### config.mk
export PLATFORM = ihp-sg13g2
export DESIGN_NAME = bsg_subtractor_one_hot_pipe
export DESIGN_NICKNAME = d
export VERILOG_FILES = /design/src/rtl/bsg_subtractor_one_hot_pipe.sv
export SDC_FILE = /design/constraint.sdc
export NUM_CORES = 1
export LEC_CHECK = 0
export BUFFER_PORTS_ARGS = -buffer_cell sg13g2_buf_2
export CAP_MARGIN = 20
export CORE_ASPECT_RATIO = 1.2
export CORE_MARGIN = 20
export CORE_UTILIZATION = 45
export CTS_CLUSTER_DIAMETER = 60
export DETAILED_ROUTE_END_ITERATION = 12
export PLACE_DENSITY = 0.67
export SLEW_MARGIN = 20
export SYNTH_ARGS = -nofsm -noshare
export SYNTH_HDL_FRONTEND = slang
export SYNTH_SLANG_ARGS = --single-unit
export TNS_END_PERCENT = 1
### constraint.sdc
create_clock -name clk_lo -period 1.96 [get_ports clk_lo]
set_clock_uncertainty 0.1 [all_clocks]
set_input_delay 0.196 -clock clk_lo [delete_from_list [all_inputs] [get_ports clk_lo]]
set_output_delay 0.196 -clock clk_lo [all_outputs]
set_load 0.1 [all_outputs]
### src/rtl/bsg_subtractor_one_hot_pipe.sv
// rtl/bsg_subtractor_one_hot_pipe.sv - pipelined one-hot subtractor with a 2-entry result buffer
//
// Recovers one one-hot addend from a one-hot sum (a_i, index i) and the other
// one-hot addend (b_i, index j): diff_o = one-hot(i - j). With modulo_p=1
// the index wraps mod width_p; with modulo_p=0 a negative index is flagged
// via underflow_o instead.
//
// Ports:
//   clk_lo       clock, posedge
//   reset        synchronous, active-high
//   v_i/ready_o  input handshake; ready_o is registered (buffer not full)
//   a_i          one-hot minuend, output_width_p bits
//   b_i          one-hot subtrahend, width_p bits
//   v_o/yumi_i   output handshake; yumi_i pops the buffer head
//   diff_o       one-hot difference at the head (zero on underflow/error)
//   underflow_o  head result had i < j (modulo_p=0 only)
//   err_o        head operands were not exactly one-hot
module bsg_subtractor_one_hot_pipe #(
    parameter int width_p        = 4,
    parameter int output_width_p = 2 * width_p - 1,
    parameter bit modulo_p       = 1'b0
) (
    input  logic                      clk_lo,
    input  logic                      reset,
    input  logic                      v_i,
    output logic                      ready_o,
    input  logic [output_width_p-1:0] a_i,
    input  logic [width_p-1:0]        b_i,
    output logic                      v_o,
    input  logic                      yumi_i,
    output logic [output_width_p-1:0] diff_o,
    output logic                      underflow_o,
    output logic                      err_o
);

    localparam int ia_w   = (output_width_p > 1) ? $clog2(output_width_p) : 1;
    localparam int ib_w   = (width_p > 1) ? $clog2(width_p) : 1;
    // Two spare bits so i + width_p never overflows before the subtraction.
    localparam int calc_w = ((ia_w > ib_w) ? ia_w : ib_w) + 2;

    typedef struct packed {
        logic [output_width_p-1:0] diff;
        logic                      underflow;
        logic                      err;
    } entry_t;

    typedef enum logic [1:0] {
        EMPTY = 2'd0,
        ONE   = 2'd1,
        FULL  = 2'd2
    } count_e;

    // ------------------------------------------------------------------
    // Arithmetic on the incoming operands
    // ------------------------------------------------------------------
    logic [ia_w-1:0]   a_idx;
    logic [ib_w-1:0]   b_idx;
    logic [calc_w-1:0] i_ext;
    logic [calc_w-1:0] j_ext;
    logic [calc_w-1:0] k_ext;
    logic              a_ok;
    logic              b_ok;
    entry_t            result;

    always_comb begin
        a_idx = '0;
        b_idx = '0;
        // OR of the set-bit positions: exact index when the input is one-hot;
        // the value is discarded via err when it is not.
        for (int n = 0; n < output_width_p; n++) begin
            if (a_i[n]) a_idx = a_idx | ia_w'(n);
        end
        for (int n = 0; n < width_p; n++) begin
            if (b_i[n]) b_idx = b_idx | ib_w'(n);
        end
        a_ok  = $onehot(a_i);
        b_ok  = $onehot(b_i);
        i_ext = calc_w'(a_idx);
        j_ext = calc_w'(b_idx);

        k_ext  = '0;
        result = '0;
        if (!a_ok || !b_ok) begin
            result.err = 1'b1;
        end else if (i_ext >= j_ext) begin
            k_ext = i_ext - j_ext;
        end else if (modulo_p) begin
            k_ext = i_ext + calc_w'(width_p) - j_ext;
        end else begin
            result.underflow = 1'b1;
        end

        // Re-expand to one-hot only for a valid, non-underflowing result so
        // diff is never multi-hot.
        if (!result.err && !result.underflow) begin
            for (int n = 0; n < output_width_p; n++) begin
                result.diff[n] = (k_ext == calc_w'(n));
            end
        end
    end

    // ------------------------------------------------------------------
    // 2-entry result buffer
    // ------------------------------------------------------------------
    count_e count_q, count_d;
    logic   ready_q, ready_d;
    logic   wr_ptr_q, wr_ptr_d;
    logic   rd_ptr_q, rd_ptr_d;
    entry_t mem_q [2];
    entry_t mem_d [2];
    logic   accept;
    logic   pop;

    assign accept = v_i & ready_q;
    // An illegal yumi on an empty buffer is ignored so state stays intact.
    assign pop    = yumi_i & (count_q != EMPTY);

    always_comb begin
        count_d  = count_q;
        wr_ptr_d = wr_ptr_q ^ accept;
        rd_ptr_d = rd_ptr_q ^ pop;
        mem_d    = mem_q;
        if (accept) mem_d[wr_ptr_q] = result;
        case ({accept, pop})
            2'b10:   count_d = (count_q == EMPTY) ? ONE : FULL;
            2'b01:   count_d = (count_q == FULL) ? ONE : EMPTY;
            default: count_d = count_q;
        endcase
        ready_d = (count_d != FULL);
    end

    always_ff @(posedge clk_lo) begin
        if (reset) begin
            count_q  <= EMPTY;
            ready_q  <= 1'b1;
            wr_ptr_q <= 1'b0;
            rd_ptr_q <= 1'b0;
            mem_q[0] <= '0;
            mem_q[1] <= '0;
        end else begin
            count_q  <= count_d;
            ready_q  <= ready_d;
            wr_ptr_q <= wr_ptr_d;
            rd_ptr_q <= rd_ptr_d;
            mem_q    <= mem_d;
        end
    end

    entry_t head;
    assign head        = mem_q[rd_ptr_q];
    assign ready_o     = ready_q;
    assign v_o         = (count_q != EMPTY);
    assign diff_o      = v_o ? head.diff : '0;
    assign underflow_o = v_o & head.underflow;
    assign err_o       = v_o & head.err;

`ifndef SYNTHESIS
    yumi_only_when_valid: assert property (@(posedge clk_lo) disable iff (reset) yumi_i |-> v_o);
`endif

endmodule

==> run metrics <==
status completed; Tcrit/Tclk final 74.5%; VDD IR-drop max 2.78 mV; clk slew on worst S/H paths 40 ps; max-fanout violation count 0; register area share after synthesis 44.6%; worst reg2reg path startpoint ready_o; synthesized flop and latch total 23; post-synth top area cell dfrbpq_1; Avg Inst Size Synth 14.5 µm²; wl on Metal2 2480 µm; Leak Pwr 0.161 µW; Design Area, Final 2990 µm²; top post-synthesis cells by area dfrbpq_1 45%, nand2_1 10%, o21ai_1 8.6%; Yosys top cell area share 44.6%; clk root buf buf_4; clk sinks 23; vias in the first global route 1,357; CP Launch Point rd_ptr_q; Hold-fix buffers, CTS 0; Clk Latency, worst-skew pair 190 ps; initial core utilization 46.7%; f_max 685 MHz; CP arrival 1160 ps; first-pass GRT wire length 7690 µm; library cells used by synthesis 28; Clock Power Share 20.4%; crit-path cells buf_1 > buf_1 > nand2_1 > a21oi_1 > buf_2; final total power 975 µW; GP Congestion 0.524; Hold WC Path Type in2reg; setup slack, reg-to-reg 710 ps; Multi-input gate area 1330 µm²; clk buf depth 2; CP Data Required Time 1660 ps; worst setup path endpoint underflow_o; R2R cell count 5; io pins 26; total number of vias 1,272; CP Class reg2out; DR WL/cell 20.4 µm; Mapped Area 2530 µm²; P_int 786 µW; switching power 189 µW; TritonCTS clock tree built; switching share of power 19.4%; crit path launch type register; cell with the most instances after synthesis nand2_1; Logic pwr share 12.8%; Hold Fails Final Rpt 0; n_diodes 0; CTS Buf Count 5; Global Route Usage Sum 5.27%; worst hold slack 76.3 ps; final core occ 55.2%; Final Slew Violations 0; Detail Route Metal3 WL 2040 µm; critical path's largest stage delay 240 ps; full die area 13,200 µm²; Pre-antenna DRT Iters 4; row count 21; fin nets 243; die span in y 122 µm; Power Density 326 nW/µm²; Final HPWL DP 3760 µm; worst slew pin tran 420 ps; placed cell areas 2910 µm²; most used cell, CP buf_1; Final ANT Viol Nets 0; synthesis-to-finish area growth 18.2%; IO buf count 25; synth cell count leaders 36 x nand2_1, 24 x o21ai_1, 23 x dfrbpq_1, 12 x a21oi_1, 12 x nor2_1; CP Capture Type primary output; register share of total power 66.8%; RSZ-0062 raised after global routing false; Setup Buffers After CTS 0; n_taps 0; MaxCap Viol Count 0; share of post-route cells with drive strength above 1 15.0%; grt ovf 0; Tmin final 1460 ps; die width 108 µm; antenna violations before repair 0; vias per cell 5.60; Clock H-tree levels 2; critical path peak fanout 8; Crit-path slowest cell dfrbpq_1; DRC 0; YS warnings 1; setup violators final 0; post-cts gate resize count 0; setup TNS 0 ps; Synth Flop Type dfrbpq_1; r2r endpoint mem_q[15]; Mapped Cells 174; register area 1130 µm²; core area 5410 µm²; Metal4 wire len 100 µm; Routed WL 4630 µm; Slew headroom 83.2%; largest net degree at the start of global routing 9; Fillers 323; drt first-iter violations 103
routing by layer:
layer   vias to the layer above  share of wire, %  track usage, %
Metal1                      694                 -               -
Metal2                      554                54            13.8
Metal3                       24                44            8.23
Metal4                        0               2.2               0
Metal5                        -                 0               0
metrics by stage:
step / worst slack, ps / std cells
3_5_place_dp: 533 / 221
5_1_grt: 355 / 227
2_1_floorplan: 508 / 196
4_1_cts: 484 / 227
6_report: 499 / 227
3_3_place_gp: 579 / 221
worst min path at each step:
stage | start | endpoint | slack [ps] | cells past startpoint
after global routing | reset | count_q[0] | 80 | 2
after floorplan | reset | count_q[1] | 150 | 1
after detailed placement | mem_q[13] | mem_q[13] | 180 | 2
after global placement | mem_q[16] | mem_q[16] | 170 | 2
final | reset | count_q[1] | 80 | 2
after CTS | reset | rd_ptr_q | 70 | 2
logic make-up (layout without fill, tap and decap cells):
family / count (synthesis) / in the layout / synth area share (%)
xor gates and xnor gates: 9 / 9 / 5.17
AOI/OAI and AO/OA: 44 / 44 / 16.9
DFF: 23 / 23 / 44.6
buffers and inverters: 9 / 40 / 2.51
muxes: 3 / 3 / 2.30
and+or+nand+nor: 85 / 85 / 28.2
other: 1 / 23 / 0.287
cells in the final DEF (no fill, tap or decap):
| cell type | count |
|---|---|
| nand2_1 | 36 |
| buf_2 | 25 |
| o21ai_1 | 24 |
| dfrbpq_1 | 23 |
| tiehi | 23 |
| nor2_1 | 12 |
| a21oi_1 | 12 |
| nand2b_1 | 11 |
| xnor2_1 | 7 |
| buf_1 | 6 |
| a21o_1 | 5 |
| nand3_1 | 5 |
| buf_4 | 5 |
| inv_1 | 4 |
| and2_1 | 4 |
| nand4_1 | 4 |
| or2_1 | 3 |
| nor3_1 | 3 |
| a22oi_1 | 2 |
| xor2_1 | 2 |
| nor2b_1 | 2 |
| mux2_2 | 2 |
| nor3_2 | 1 |
| a221oi_1 | 1 |
| or2_2 | 1 |
| and4_1 | 1 |
| mux2_1 | 1 |
| and3_1 | 1 |
| nand3b_1 | 1 |
flip-flops by register name, indices dropped and copies added (netlist names):
name / cells
mem_q: 18
rd_ptr_q: 1
count_q: 2
wr_ptr_q: 1
ready_o: 1
power groups by stage:
stage | sequential (µW) | clock, µW | combinational (µW)
floorplan | 659 | 0 | 87.5
global placement | 659 | 0 | 121
detailed placement | 660 | 0 | 124
CTS | 652 | 207 | 124
global route | 652 | 221 | 139
finish | 652 | 199 | 124
critical path: cells and delay by family, from the launching register on:
kind,cells,cell delay (ps)
compound gates,1,70
buf+inv,3,570
flops,1,240
simple gates,1,80
final cells by class:
class / instances / area share [%]
sequential: 23 / 37.7
inverter: 3 / 0.547
clock inverter: 1 / 0.182
clock buffer: 5 / 2.43
multi-input combinational: 141 / 44.5
timing repair buffer: 31 / 9.05
tie: 23 / 5.59
Note: power is estimated with default switching activity, not from simulation.
